===== config.mk =====
export PLATFORM = asap7
export DESIGN_NAME = layer_compositor
export DESIGN_NICKNAME = d
export VERILOG_FILES = /design/src/rtl/layer_compositor.sv
export SDC_FILE = /design/constraint.sdc
export NUM_CORES = 1
export LEC_CHECK = 0
export BUFFER_PORTS_ARGS = -buffer_cell BUFx2_ASAP7_75t_R
export CAP_MARGIN = 0
export CELL_PAD_IN_SITES_DETAIL_PLACEMENT = 0
export CELL_PAD_IN_SITES_GLOBAL_PLACEMENT = 1
export CORE_MARGIN = 1
export CORE_UTILIZATION = 46
export CORNER = BC
export CTS_BUF_LIST = BUFx16f_ASAP7_75t_R
export CTS_CLUSTER_DIAMETER = 5
export CTS_CLUSTER_SIZE = 40
export DETAILED_ROUTE_END_ITERATION = 12
export PLACE_DENSITY = 0.88
export SETUP_SLACK_MARGIN = 5.0
export SYNTH_ARGS = -nofsm -noshare
export SYNTH_HDL_FRONTEND = slang
export SYNTH_SLANG_ARGS = --single-unit

===== constraint.sdc =====
# times in ps, capacitances in fF
create_clock -name clk -period 445 [get_ports clk]
set_input_delay 44.5 -clock clk [delete_from_list [all_inputs] [get_ports clk]]
set_output_delay 44.5 -clock clk [all_outputs]
set_load 1 [all_outputs]

===== src/rtl/layer_compositor.sv =====
// layer_compositor: N-layer priority compositor placed between the object drawers and the VGA output stage.
// Features: a runtime-writable per-game-state layer mask table, a frame-synchronous
// fade-to-black when the game state changes, and per-frame collision reporting.
// Ports:
//   clk, resetN                pixel clock, asynchronous active-low reset
//   game_state, startOfFrame   requested game state, first-pixel-of-frame pulse
//   layer_dr, layer_rgb        per-layer draw request and packed RGB (layer 0 = highest priority)
//   background_rgb             fill colour for undrawn pixels in BG_STATE_MASK states
//   mask_wr/state/data         mask table write port
//   Red/Green/Blue_level       composited pixel, 2 cycles after the pixel inputs
//   hit_vector, hit_valid      previous-frame collisions against layer 0, update pulse
//   fade_busy                  high while a fade is in progress
module layer_compositor #(
  parameter int unsigned N_LAYERS        = 8,
  parameter int unsigned COLOR_W         = 4,
  parameter logic [7:0]  BG_STATE_MASK   = 8'b0000_0100,
  parameter bit          FADE_EN         = 1'b1,
  parameter int unsigned FRAMES_PER_STEP = 1
) (
  input  logic                            clk,
  input  logic                            resetN,
  input  logic [2:0]                      game_state,
  input  logic                            startOfFrame,
  input  logic [N_LAYERS-1:0]             layer_dr,
  input  logic [N_LAYERS*3*COLOR_W-1:0]   layer_rgb,
  input  logic [3*COLOR_W-1:0]            background_rgb,
  input  logic                            mask_wr,
  input  logic [2:0]                      mask_state,
  input  logic [N_LAYERS-1:0]             mask_data,
  output logic [COLOR_W-1:0]              Red_level,
  output logic [COLOR_W-1:0]              Green_level,
  output logic [COLOR_W-1:0]              Blue_level,
  output logic [N_LAYERS-1:0]             hit_vector,
  output logic                            hit_valid,
  output logic                            fade_busy
);

  localparam int unsigned RGB_W  = 3 * COLOR_W;
  localparam int unsigned PROD_W = COLOR_W + 5;
  localparam int unsigned LVL_W  = 5;
  localparam int unsigned CNT_W  = 4;
  localparam logic [LVL_W-1:0] LVL_MAX  = LVL_W'(16);
  localparam logic [CNT_W-1:0] CNT_LAST = CNT_W'(FRAMES_PER_STEP - 1);

  typedef enum logic [1:0] {ST_IDLE, ST_FADE_OUT, ST_FADE_IN} fade_state_e;

  fade_state_e          state_q, state_d;
  logic [LVL_W-1:0]     level_q, level_d;
  logic [2:0]           shown_q, shown_d;
  logic [CNT_W-1:0]     frame_cnt_q, frame_cnt_d;
  logic                 init_q;
  logic [N_LAYERS-1:0]  mask_q [8];
  logic [N_LAYERS-1:0]  acc_q;
  logic [RGB_W-1:0]     pix_q;

  logic [N_LAYERS-1:0]  eff_c;
  logic [N_LAYERS-1:0]  hits_c;
  logic [RGB_W-1:0]     pix_c;
  logic                 step_c;

  // Channel scaling by the fade level: L=16 is identity, L=0 is black.
  function automatic logic [COLOR_W-1:0] scale(input logic [COLOR_W-1:0] c,
                                               input logic [LVL_W-1:0]   l);
    logic [PROD_W-1:0] p;
    p = PROD_W'(c) * PROD_W'(l);
    return COLOR_W'(p >> 4);
  endfunction

  assign eff_c  = layer_dr & mask_q[shown_q];
  // Layer 0 is the collision reference, so bit 0 never reports.
  assign hits_c = {eff_c[N_LAYERS-1:1] & {(N_LAYERS-1){eff_c[0]}}, 1'b0};
  assign step_c = startOfFrame && (frame_cnt_q == CNT_LAST);

  // Lowest-index enabled layer wins; otherwise background or black.
  always_comb begin
    pix_c = BG_STATE_MASK[shown_q] ? background_rgb : '0;
    for (int i = N_LAYERS - 1; i >= 0; i--) begin
      if (eff_c[i]) pix_c = layer_rgb[i*RGB_W +: RGB_W];
    end
  end

  // Fade sequencing and shown-state selection.
  always_comb begin
    state_d     = state_q;
    level_d     = level_q;
    shown_d     = shown_q;
    frame_cnt_d = frame_cnt_q;
    if (startOfFrame) frame_cnt_d = step_c ? '0 : frame_cnt_q + CNT_W'(1);
    if (!init_q) begin
      // First clock after reset adopts the requested state without fading.
      shown_d = game_state;
    end else if (!FADE_EN) begin
      state_d     = ST_IDLE;
      level_d     = LVL_MAX;
      shown_d     = game_state;
      frame_cnt_d = '0;
    end else begin
      case (state_q)
        ST_IDLE: begin
          level_d = LVL_MAX;
          if (game_state != shown_q) begin
            state_d     = ST_FADE_OUT;
            frame_cnt_d = '0;
          end
        end
        ST_FADE_OUT: begin
          // A retarget from FADE_IN can arrive here already at black.
          if (level_q == '0) begin
            shown_d     = game_state;
            state_d     = ST_FADE_IN;
            frame_cnt_d = '0;
          end else if (step_c) begin
            level_d = level_q - LVL_W'(1);
            if (level_q == LVL_W'(1)) begin
              shown_d     = game_state;
              state_d     = ST_FADE_IN;
              frame_cnt_d = '0;
            end
          end
        end
        ST_FADE_IN: begin
          if (game_state != shown_q) begin
            state_d     = ST_FADE_OUT;
            frame_cnt_d = '0;
          end else if (step_c) begin
            level_d = level_q + LVL_W'(1);
            if (level_q == LVL_W'(15)) begin
              state_d     = ST_IDLE;
              frame_cnt_d = '0;
            end
          end
        end
        default: begin
          state_d     = ST_IDLE;
          level_d     = LVL_MAX;
          frame_cnt_d = '0;
        end
      endcase
    end
  end

  // Fade state registers.
  always_ff @(posedge clk or negedge resetN) begin
    if (!resetN) begin
      state_q     <= ST_IDLE;
      level_q     <= LVL_MAX;
      shown_q     <= 3'd0;
      frame_cnt_q <= '0;
      init_q      <= 1'b0;
      fade_busy   <= 1'b0;
    end else begin
      state_q     <= state_d;
      level_q     <= level_d;
      shown_q     <= shown_d;
      frame_cnt_q <= frame_cnt_d;
      init_q      <= 1'b1;
      fade_busy   <= (state_d != ST_IDLE);
    end
  end

  // Mask table, two-stage pixel pipeline and collision accumulator.
  always_ff @(posedge clk or negedge resetN) begin
    if (!resetN) begin
      for (int s = 0; s < 8; s++) mask_q[s] <= '1;
      pix_q       <= '0;
      Red_level   <= '0;
      Green_level <= '0;
      Blue_level  <= '0;
      acc_q       <= '0;
      hit_vector  <= '0;
      hit_valid   <= 1'b0;
    end else begin
      if (mask_wr) mask_q[mask_state] <= mask_data;
      pix_q       <= pix_c;
      Red_level   <= scale(pix_q[RGB_W-1 -: COLOR_W], level_q);
      Green_level <= scale(pix_q[2*COLOR_W-1 -: COLOR_W], level_q);
      Blue_level  <= scale(pix_q[COLOR_W-1:0], level_q);
      hit_valid   <= startOfFrame;
      if (startOfFrame) begin
        // The startOfFrame pixel belongs to the new frame.
        hit_vector <= acc_q;
        acc_q      <= hits_c;
      end else begin
        acc_q <= acc_q | hits_c;
      end
    end
  end

endmodule


===== asap7_excerpts/config.mk =====
# From asap7/config.mk (excerpt)
# A value set with ?= is a default, which the design's own settings replace.
export DONT_USE_CELLS          = *x1p*_ASAP7* *xp*_ASAP7*
export DONT_USE_CELLS          += SDF* ICG*
export PLACE_DENSITY ?= 0.60
export MIN_ROUTING_LAYER       ?= M2
export MIN_CLK_ROUTING_LAYER   ?= M4
export MAX_ROUTING_LAYER       ?= M7

===== asap7_excerpts/tech.lef =====
# From asap7/lef/asap7_tech_1x_201209.lef (excerpt)
LAYER M1
  TYPE ROUTING ;
  DIRECTION VERTICAL ;
  PITCH 0.036 ;
  WIDTH 0.018 ;
END M1
LAYER M2
  TYPE ROUTING ;
  DIRECTION HORIZONTAL ;
  WIDTH 0.018 ;
  PITCH 0.045 0.036 ;
END M2
LAYER M3
  TYPE ROUTING ;
  DIRECTION VERTICAL ;
  PITCH 0.036 ;
  WIDTH 0.018 ;
END M3
LAYER M4
  TYPE ROUTING ;
  DIRECTION HORIZONTAL ;
  PITCH 0.048 ;
  WIDTH 0.024 ;
END M4
LAYER M5
  TYPE ROUTING ;
  DIRECTION VERTICAL ;
  PITCH 0.048 ;
  WIDTH 0.024 ;
END M5
LAYER M6
  TYPE ROUTING ;
  DIRECTION HORIZONTAL ;
  PITCH 0.064 ;
  WIDTH 0.032 ;
END M6
LAYER M7
  TYPE ROUTING ;
  DIRECTION VERTICAL ;
  PITCH 0.064 ;
  WIDTH 0.032 ;
  TYPE ROUTING ;
  DIRECTION VERTICAL ;
END M7
# From asap7/lef/asap7sc7p5t_28_R_1x_220121a.lef (excerpt)
SITE asap7sc7p5t
  CLASS CORE ;
  SIZE 0.054 BY 0.270 ;
END asap7sc7p5t

===== asap7_excerpts/setRC.tcl =====
# From asap7/setRC.tcl (excerpt)
# kohm/um and fF/um, for estimates until the routed wires are extracted.
set_layer_rc -layer M2 -resistance 4.62311E-02 -capacitance 1.84542E-01
set_layer_rc -layer M3 -resistance 3.63251E-02 -capacitance 1.53955E-01
set_layer_rc -layer M4 -resistance 2.03083E-02 -capacitance 1.89434E-01
set_layer_rc -layer M5 -resistance 1.93005E-02 -capacitance 1.71593E-01
set_layer_rc -layer M6 -resistance 1.18619E-02 -capacitance 1.76146E-01
set_layer_rc -layer M7 -resistance 1.25311E-02 -capacitance 1.47030E-01
set_wire_rc -signal -resistance 3.23151E-02 -capacitance 1.73323E-01
set_wire_rc -clock -resistance 5.13971E-02 -capacitance 1.44549E-01

===== asap7_excerpts/cells.lib =====
/* An excerpt, not the whole library; the values are those that the flow read. Cells: for some kinds
   of gate, the type with the most total area after synthesis of the first run. It also covers part
   of the worst setup path after synthesis of the first run. Some of that path's arcs have their
   delay table, with only the index points near the path's slews and loads. Where several tables fit
   an arc's edges, the slowest sets its delay; tables that set no delay on this path are left out.
   Units and nominal conditions, the same in each file, are given once. Everything else is left out.
   */
/* asap7/lib/NLDM/asap7sc7p5t_AO_RVT_FF_nldm_211120.lib.gz */
library (asap7sc7p5t_AO_RVT_FF_nldm_211120) {
  delay_model : table_lookup;
  capacitive_load_unit (1,ff);
  leakage_power_unit : "1pW";
  time_unit : "1ps";
  voltage_unit : "1V";
  nom_temperature : 0;
  nom_voltage : 0.77;
  operating_conditions (PVT_0P77V_0C) {
    process : 1;
    temperature : 0;
    voltage : 0.77;
  }
  cell (AO21x1_ASAP7_75t_R) {
    area : 0.08748;
    leakage_power () {
      value : 82.0151;
    }
    pin (Y) {
      direction : output;
      function : "(A1 * A2) + (B)";
    }
    pin (A1) {
      direction : input;
      capacitance : 0.620008;
      rise_capacitance : 0.620008;
      fall_capacitance : 0.611597;
    }
    pin (A2) {
      direction : input;
      capacitance : 0.634173;
      rise_capacitance : 0.634173;
      fall_capacitance : 0.634001;
    }
    pin (B) {
      direction : input;
      capacitance : 0.634463;
      rise_capacitance : 0.626818;
      fall_capacitance : 0.634463;
    }
  }
}
/* asap7/lib/NLDM/asap7sc7p5t_INVBUF_RVT_FF_nldm_220122.lib.gz */
library (asap7sc7p5t_INVBUF_RVT_FF_nldm_211120) {
  lu_table_template (delay_template_7x7_x1) {
    variable_1 : input_net_transition;
    variable_2 : total_output_net_capacitance;
  }
  cell (INVx1_ASAP7_75t_R) {
    area : 0.04374;
    pin (Y) {
      direction : output;
      function : "!A";
      timing () {
        related_pin : "A";
        timing_sense : negative_unate;
        timing_type : combinational;
        cell_rise (delay_template_7x7_x1) {
          index_1 ("20, 40");
          index_2 ("1.44, 2.88");
          values ( \
            "11.5546, 16.0743", \
            "15.3862, 21.4407" \
          );
        }
      }
    }
    pin (A) {
      direction : input;
      capacitance : 0.683716;
      rise_capacitance : 0.683678;
      fall_capacitance : 0.683716;
    }
  }
}
/* asap7/lib/NLDM/asap7sc7p5t_OA_RVT_FF_nldm_211120.lib.gz */
library (asap7sc7p5t_OA_RVT_FF_nldm_211120) {
  cell (OA21x2_ASAP7_75t_R) {
    area : 0.10206;
    leakage_power () {
      value : 118.393;
    }
    pin (Y) {
      direction : output;
      function : "(A1 * B) + (A2 * B)";
    }
    pin (A1) {
      direction : input;
      capacitance : 0.618357;
      rise_capacitance : 0.61012;
      fall_capacitance : 0.618357;
    }
    pin (A2) {
      direction : input;
      capacitance : 0.64849;
      rise_capacitance : 0.64849;
      fall_capacitance : 0.648421;
    }
    pin (B) {
      direction : input;
      capacitance : 0.636321;
      rise_capacitance : 0.636321;
      fall_capacitance : 0.629252;
    }
  }
}
/* asap7/lib/NLDM/asap7sc7p5t_SIMPLE_RVT_FF_nldm_211120.lib.gz */
library (asap7sc7p5t_SIMPLE_RVT_FF_nldm_250407) {
  lu_table_template (delay_template_7x7) {
    variable_1 : input_net_transition;
    variable_2 : total_output_net_capacitance;
  }
  cell (FAx1_ASAP7_75t_R) {
    area : 0.20412;
    pin (CON) {
      direction : output;
      function : "(!A * !B) + (!A * !CI) + (!B * !CI)";
    }
    pin (SN) {
      direction : output;
      function : "(A * B * !CI) + (A * !B * CI) + (!A * B * CI) + (!A * !B * !CI)";
      timing () {
        related_pin : "CON";
        timing_sense : negative_unate;
        timing_type : combinational_rise;
        when : "(!A * !B * CI)";
        cell_rise (delay_template_7x7) {
          index_1 ("20, 40, 80");
          index_2 ("0.72, 1.44");
          values ( \
            "12.8218, 16.15", \
            "16.6515, 21.0538", \
            "21.8325, 27.6352" \
          );
        }
      }
    }
    pin (A) {
      direction : input;
      capacitance : 2.04328;
      rise_capacitance : 2.04328;
      fall_capacitance : 2.0414;
    }
    pin (B) {
      direction : input;
      capacitance : 2.24198;
      rise_capacitance : 2.23871;
      fall_capacitance : 2.24198;
    }
    pin (CI) {
      direction : input;
      capacitance : 1.65129;
      rise_capacitance : 1.64904;
      fall_capacitance : 1.65129;
    }
  }
  cell (NOR2x1_ASAP7_75t_R) {
    area : 0.08748;
    cell_leakage_power : 45.8729;
    leakage_power () {
      value : 45.8729;
    }
    pin (Y) {
      direction : output;
      function : "(!A * !B)";
    }
    pin (A) {
      direction : input;
      capacitance : 1.08944;
      rise_capacitance : 1.05275;
      fall_capacitance : 1.08944;
    }
    pin (B) {
      direction : input;
      capacitance : 1.10419;
      rise_capacitance : 1.10419;
      fall_capacitance : 1.10223;
    }
  }
  cell (XNOR2x2_ASAP7_75t_R) {
    area : 0.16038;
    pin (Y) {
      direction : output;
      function : "(A * B) + (!A * !B)";
      timing () {
        related_pin : "A";
        timing_sense : negative_unate;
        timing_type : combinational;
        when : "!B";
        cell_fall (delay_template_7x7) {
          index_1 ("20, 40, 80");
          index_2 ("1.44, 2.88");
          values ( \
            "28.2334, 30.7988", \
            "31.4746, 34.0404", \
            "35.9253, 38.4857" \
          );
        }
      }
    }
    pin (A) {
      direction : input;
      capacitance : 1.08224;
      rise_capacitance : 1.07583;
      fall_capacitance : 1.08224;
    }
    pin (B) {
      direction : input;
      capacitance : 1.01434;
      rise_capacitance : 1.01434;
      fall_capacitance : 0.918217;
    }
  }
}
/* asap7/lib/NLDM/asap7sc7p5t_SEQ_RVT_FF_nldm_220123.lib */
library (asap7sc7p5t_SEQ_RVT_FF_nldm_220123) {
  lu_table_template (delay_template_7x7) {
    variable_1 : input_net_transition;
    variable_2 : total_output_net_capacitance;
  }
  cell (DFFASRHQNx1_ASAP7_75t_R) {
    area : 0.37908;
    leakage_power () {
      value : 190.671;
    }
    pin (QN) {
      direction : output;
      function : "IQN";
      timing () {
        related_pin : "CLK";
        timing_sense : non_unate;
        timing_type : rising_edge;
        cell_fall (delay_template_7x7) {
          index_1 ("5, 10, 20");
          index_2 ("1.44, 2.88, 5.76");
          values ( \
            "40.4407, 46.7566, 56.3899", \
            "41.9779, 48.2945, 57.9249", \
            "44.7739, 51.0991, 60.73" \
          );
        }
      }
    }
    pin (CLK) {
      direction : input;
      capacitance : 0.503152;
      rise_capacitance : 0.503152;
      fall_capacitance : 0.502958;
    }
    pin (D) {
      direction : input;
      capacitance : 0.623429;
      rise_capacitance : 0.623429;
      fall_capacitance : 0.620511;
    }
    pin (RESETN) {
      direction : input;
      capacitance : 0.802909;
      rise_capacitance : 0.802909;
      fall_capacitance : 0.800303;
    }
    pin (SETN) {
      direction : input;
      capacitance : 1.16446;
      rise_capacitance : 1.16211;
      fall_capacitance : 1.16446;
    }
    ff (IQN,IQNN) {
      clear : "!SETN";
      clocked_on : "CLK";
      next_state : "!D";
      preset : "!RESETN";
    }
  }
}

### The excerpt's cells in the synthesized netlist of the first run

Instances and area
* DFFASRHQNx1: number 119, area 45.111 um2
* NOR2x1: number 105, area 9.185 um2
* AO21x1: number 89, area 7.786 um2
* OA21x2: number 62, area 6.328 um2
* XNOR2x2: number 25, area 4.010 um2
* INVx1: number 90, area 3.937 um2
* FAx1: number 18, area 3.674 um2
* other types (38): number 344, area 37.893 um2
* total: number 852, area 117.923 um2

### Worst setup path after synthesis of the first run, arc by arc

Ideal clock, no wire load.

* path kind: register to register
* launch clock arrival: 0.0 ps

Arc by arc
* DFFASRHQNx1: arc CLK -> QN, edges rise -> fall, input slew 0.0 ps, output load 4.36 fF, arc delay 50.2 ps
* BUFx2: arc A -> Y, edges fall -> fall, input slew 33.9 ps, output load 7.30 fF, arc delay 29.5 ps
* BUFx2: arc A -> Y, edges fall -> fall, input slew 21.6 ps, output load 9.44 fF, arc delay 29.0 ps
* NOR2x1: arc A -> Y, edges fall -> rise, input slew 26.3 ps, output load 2.24 fF, arc delay 15.3 ps
* FAx1: arc B -> CON, edges rise -> fall, input slew 20.1 ps, output load 2.72 fF, arc delay 24.9 ps
* FAx1: arc CON -> SN, edges fall -> rise, input slew 35.8 ps, output load 0.68 fF, arc delay 15.6 ps
* INVx1: arc A -> Y, edges rise -> fall, input slew 26.2 ps, output load 2.24 fF, arc delay 13.6 ps
* FAx1: arc B -> CON, edges fall -> rise, input slew 16.9 ps, output load 3.94 fF, arc delay 35.3 ps
* FAx1: arc CON -> SN, edges rise -> fall, input slew 59.8 ps, output load 1.93 fF, arc delay 22.7 ps
* INVx1: arc A -> Y, edges fall -> rise, input slew 35.0 ps, output load 2.24 fF, arc delay 17.6 ps
* FAx1: arc B -> CON, edges rise -> fall, input slew 21.8 ps, output load 1.65 fF, arc delay 20.9 ps
* FAx1: arc CI -> CON, edges fall -> rise, input slew 27.3 ps, output load 1.08 fF, arc delay 21.9 ps
* XNOR2x2: arc A -> Y, edges rise -> fall, input slew 33.8 ps, output load 0.92 fF, arc delay 29.5 ps
* XNOR2x2: arc B -> Y, edges fall -> rise, input slew 7.7 ps, output load 0.62 fF, arc delay 19.8 ps

* arrival time: 345.8 ps
* required time: 430.3 ps
* slack: 84.5 ps

==> results.cfg, run 1 <==
[placement]
dp_cells = 1192
place.gp.congestion = 0.589
dp_hpwl_um = 1980
io_buffer_count = 154
dpl_cell_area_um2 = 133

[layout]
area_growth_pct = 19.1
multi_input_area_um2 = 63.2
final_util = 0.551
drive_gt1_frac = 0.344
fillers = 1387
diodes = 0
regArea_um2 = 45.1
stdcell_count = 1224
design_area_um2 = 140
nets = 1245

[global_route]
grtUsageTotal = 0.0995
grt_max_degree = 46
gr-max-usage-layer = M2
grt_pass1_wl_um = 4110
gr-usage-m4 = 0.0262
grt_overflow_total = 0
m3_usage = 0.203
use_m2 = 0.226
grt_pass1_vias = 8047

[yosys]
ys_ff_latch = 119
avgSynthCellArea_um2 = 0.138
synth_common_cells = DFFASRHQNx1, NOR2x1, INVx1, AO21x1, OA21x2
yosys.area.top_type = DFFASRHQNx1
synthFlopType = DFFASRHQNx1
synth.most_common_cell = DFFASRHQNx1
yosys-top-cells-area = DFFASRHQNx1, NOR2x1, AO21x1, OA21x2, NAND2x1
netlist.area_leader.share = 0.383
netlist_instances = 852
yosysSeqAreaShare = 0.383
synthArstFlopShare = 1.00
synth_cell_types = 45
yosys_warnings = 1
syn-cell-area_um2 = 118

[route]
antenna_left = 0
wl_um = 2680
drcViolationCount = 0
drt_iter0_drc = 261
num_vias = 8784
firstDrtPassIters = 4
wire_per_inst_um = 2.19
viasPerCell = 7.18

[clocking]
root_buffer = BUFx16f
hold_buffers = 0
postCtsSetupBuffers = 0
cts_sinks = 119
cts_htree_levels = 4
cts_buffer_depth = 2
cts_buffers = 17
ctsResizeCount = 0
clk_latency_ps = 48
path_clk_slew_ps = 10
tritoncts = done

[timing]
fmax_mhz = 2720
fin_setup_tns_ps = 0
hold_ws_ps = 1.99
drv_slew = 0
rsz0062_at_grt = no
setup_viol = 0
skew_ps = 5.85
final-hold-violation-count = 0
max_slew_margin = 0.493
post-route-period-util = 0.825
fin_crit_ps = 367
tightest_slew_ps = 162

[pwr]
combPwrFrac = 0.498
p_sw_frac = 0.380
power_switching_uw = 947
powerDensity_mw_per_mm2 = 17700
pwr-share-seq = 0.265
intPower_mw = 1.54
clkPwrFrac = 0.236
peakVddDrop_uv = 10000
leakage_nw = 71.5

[critical_path]
critPathMaxStageDelay_ps = 86
r2r_cells = 10
worstPathCellList = NOR2x1, XNOR2x2, XNOR2x2, FAx1, OR4x1, NAND2x1, FAx1, FAx1, XNOR2x2, XNOR2x2
critPathRequiredTime_ps = 476
r2r_end = Red_level[2]$_DFF_PN0_
worstPathMaxFanout = 16
critPathTopFamily = XOR/XNOR gates
reg2reg_slack_ps = 78
reg2reg_from = level_q[2]$_DFFE_PN0P_
critPathSlowestCell = DFFASRHQNx1
start_kind = register
critPathArrivalTime_ps = 398
critPathKind = register to register
crit_buf_inv = 0
path_common_cell = XNOR2x2
crit_path_end_kind = register

[floorplanning]
die_area_um2 = 324
die_x_um = 18.0
fp.coreArea_um2 = 255
fp-row-count = 59
io_pins = 156
start_util = 0.463
die_y_um = 18.0

[job]
cap_violations = 0

[worst_hold_path]
min_path_type = input port to async pin

[status]
status = finished clean
-- state kept, by name (all words and copies together) (netlist names) --
register,flops
mask_q,64
pix_q,12
acc_q,7
hit_vector,7
level_q,5
Blue_level,4
Green_level,4
Red_level,4
frame_cnt_q,4
shown_q,3
state_q,2
fade_busy,1
hit_valid,1
init_q,1
-- placed cells by master (no fill, tap or decap), types with 21 or more instances in the layout --
| cell type | netlist | layout |
|---|---|---|
| AND2x2 | 26 | 26 |
| NOR2x1 | 105 | 105 |
| XNOR2x2 | 25 | 25 |
| OA211x2 | 21 | 21 |
| DFFASRHQNx1 | 119 | 119 |
| NAND2x1 | 55 | 55 |
| BUFx2 | 44 | 153 |
| TIEHIx1 | 1 | 120 |
| INVx1 | 90 | 91 |
| OA21x2 | 62 | 62 |
| AO21x1 | 89 | 89 |
-- final cells by class --
cell class,instances,area share
multi-input cells,577,0.450
flip-flops and latches,119,0.321
repair buffers,166,0.0884
clock buffers,17,0.0388
tie cells,121,0.0377
inverters,91,0.0285
well taps,118,0.0245
clock inverters,15,0.0105
-- logic make-up after synthesis --
family | count (synthesis) | synth area share
flip-flops | 119 | 0.383
XOR/XNOR | 32 | 0.0436
adder cells (fa/ha/maj) | 28 | 0.0423
AND/OR/NAND/NOR | 253 | 0.193
buffers and inverters | 154 | 0.0806
AO/OA/AOI/OAI | 264 | 0.258
other | 2 | 0.000742
-- metal layers --
metal | wire length (um) | vias to the layer above
M7 | 0 | -
M6 | 0 | 0
M5 | 155 | 0
M4 | 283 | 147
M3 | 1320 | 611
M2 | 919 | 4795
M1 | - | 3231
-- metrics by stage --
stage	total power [mW]	worst slack, ps
finish	2.49	77.9
global route	2.57	64.3
CTS	2.50	78.9
detailed placement	1.91	83.4
global placement	1.89	86.7
floorplan	1.77	84.5
-- worst max-delay path by stage --
stage                                start                     end  slack (ps)  cells past startpoint
floorplan           level_q[2]$_DFFE_PN0P_  Red_level[2]$_DFF_PN0_          85                     11
global placement    level_q[2]$_DFFE_PN0P_  Red_level[2]$_DFF_PN0_          87                      9
detailed placement  level_q[2]$_DFFE_PN0P_  Red_level[2]$_DFF_PN0_          83                     10
CTS                 level_q[2]$_DFFE_PN0P_  Red_level[2]$_DFF_PN0_          79                     10
global route        level_q[2]$_DFFE_PN0P_  Red_level[2]$_DFF_PN0_          64                      9
finish              level_q[2]$_DFFE_PN0P_  Red_level[2]$_DFF_PN0_          78                     10
-- power groups by stage --
stage          clock, mW  combinational (mW)  sequential [mW]
3_3_place_gp           0                1.23            0.665
6_report           0.589                1.24            0.660
5_1_grt            0.606                1.30            0.668
3_5_place_dp           0                1.24            0.665
4_1_cts            0.592                1.24            0.660
2_1_floorplan          0                1.17            0.604
Note: power is estimated with default switching activity, not from simulation.
==> run 2, diff against run 1 <==
Clock period 445 ps to 360 ps, I/O delays scaled along.
==> run 2 against run 1 <==
Effect of this change: worst hold slack worse by 2.2 ps; non-clock buffer count is 10 higher; first-iteration DRC count is 33% lower; final area up 1.2%; wire length is 0.30% higher; highest routed layer unchanged; critical endpoint unchanged; combinational power rose by 29%; the flow now finishes with violations (negative hold slack); core utilization up 0.65 points; flip-flop and latch count did not move; largest cell class unchanged; fmax up 8.5%.
==> results.cfg, run 2 (synthesis gave the netlist of run 1 again) <==
[critical_path]
critPathRequiredTime_ps = 391
worstPathMaxFanout = 25
start_kind = register
critPathKind = register to register
crit_path_end_kind = register
critPathArrivalTime_ps = 370

[floorplanning]
die_area_um2 = 324
fp.coreArea_um2 = 255
start_util = 0.463
die_x_um = 18.0
fp-row-count = 59
io_pins = 156
die_y_um = 18.0

[clocking]
root_buffer = BUFx16f
tritoncts = done
hold_buffers = 0
cts_buffer_depth = 2
cts_htree_levels = 4
ctsResizeCount = 0
cts_sinks = 119
clk_latency_ps = 48
postCtsSetupBuffers = 0
cts_buffers = 17
path_clk_slew_ps = 10

[timing]
drv_slew = 0
hold_ws_ps = -0.185
rsz0062_at_grt = no
final-hold-violation-count = 1
setup_viol = 0
fmax_mhz = 2960
skew_ps = 5.65
max_slew_margin = 0.513
fin_crit_ps = 338
post-route-period-util = 0.940
fin_setup_tns_ps = 0
setup_ws_ps = 21.7
tightest_slew_ps = 156

[layout]
drive_gt1_frac = 0.350
area_growth_pct = 20.5
diodes = 0
final_util = 0.558
largest_reg_flops = 64
top_regs = mask_q (64), pix_q (12)
nets = 1255
final_cell_mix = BUFx2, TIEHIx1, DFFASRHQNx1, NOR2x1, INVx1
final_common_cell = BUFx2
largest-register = mask_q

[worst_hold_path]
min_path_type = input port to async pin

[global_route]
grt_pass1_wl_um = 4180
grt_pass1_vias = 8286
grt_max_degree = 51
grt_overflow_total = 0
grtUsageTotal = 0.101

[placement]
dp_hpwl_um = 1990
place.gp.congestion = 0.595
dp_slack_ps = 27.4
io_buffer_count = 154

[status]
violations = negative hold slack
status = complete, but fails checks

[pwr]
pwr-share-seq = 0.248
intPower_mw = 1.93
p_sw_frac = 0.381
finalPower_mw = 3.12
power_switching_mw = 1.19
leakage_nw = 72.7
peakVddDrop_uv = 10300
clkPwrFrac = 0.239
powerDensity_mw_per_mm2 = 22000
combPwrFrac = 0.512

[route]
drt_iter0_drc = 176
firstDrtPassIters = 4
viasPerCell = 7.18
antenna_left = 0
wl_um = 2680
wire_per_inst_um = 2.17
drcViolationCount = 0
num_vias = 8857

[job]
cap_violations = 0
run 2: worst paths after layout:
| kind | slack (ps) | endpoint | cells after the start | start |
|---|---|---|---|---|
| max | 22 | Red_level[2]$_DFF_PN0_ | 11 | level_q[2]$_DFFE_PN0P_ |
| min | -0.2 | Red_level[0]$_DFF_PN0_ | 1 | resetN |
| max reg2reg | 22 | Red_level[2]$_DFF_PN0_ | 11 | level_q[2]$_DFFE_PN0P_ |
| min reg2reg | 39 | acc_q[5]$_DFF_PN0_ | 1 | acc_q[5]$_DFF_PN0_ |
| max in group asynchronous | 248 | mask_q[30]$_DFFE_PN1P_ | 2 | resetN |
| min in group clk | 3 | pix_q[10]$_DFF_PN0_ | 2 | layer_rgb[10] |
run 2: area by class of cell:
cell class	count	area [um^2]
fill	1334	113
multi-input combinational	577	63.2
sequential	119	45.1
timing repair buffer	176	13.5
clock buffer	17	5.45
tie	121	5.29
inverter	91	3.99
tap	118	3.44
clock inverter	15	2.08
run 2: through the flow:
stage | cells | cell area [um^2]
floorplan | 971 | 123
global placement | 1202 | 135
detailed placement | 1202 | 135
CTS | 1234 | 142
global route | 1234 | 142
finish | 1234 | 142
run 2: critical path, stage by stage (launching register included):
cell and delay, ps:
DFFASRHQNx1 42, BUFx6f 21, NOR2x1 21, XNOR2x2 24
XNOR2x2 27, FAx1 37, OR4x1 35, NAND2x1 15
FAx1 19, FAx1 23, XNOR2x2 30, XNOR2x2 20
run 2: power groups by stage:
| stage | Combinational [mW] | Sequential [mW] | Clock [mW] |
|---|---|---|---|
| 2_1_floorplan | 1.44 | 0.747 | 0 |
| 3_3_place_gp | 1.59 | 0.781 | 0 |
| 3_5_place_dp | 1.60 | 0.782 | 0 |
| 4_1_cts | 1.60 | 0.775 | 0.753 |
| 5_1_grt | 1.68 | 0.784 | 0.768 |
| 6_report | 1.60 | 0.775 | 0.747 |
run 2: layer usage:
layer	global-route usage	up-vias	routed length [um]
M1	-	3251	-
M2	0.233	4839	936
M3	0.199	625	1290
M4	0.0313	142	303
M5	0.0336	0	152
M6	0	0	0
M7	0	-	0
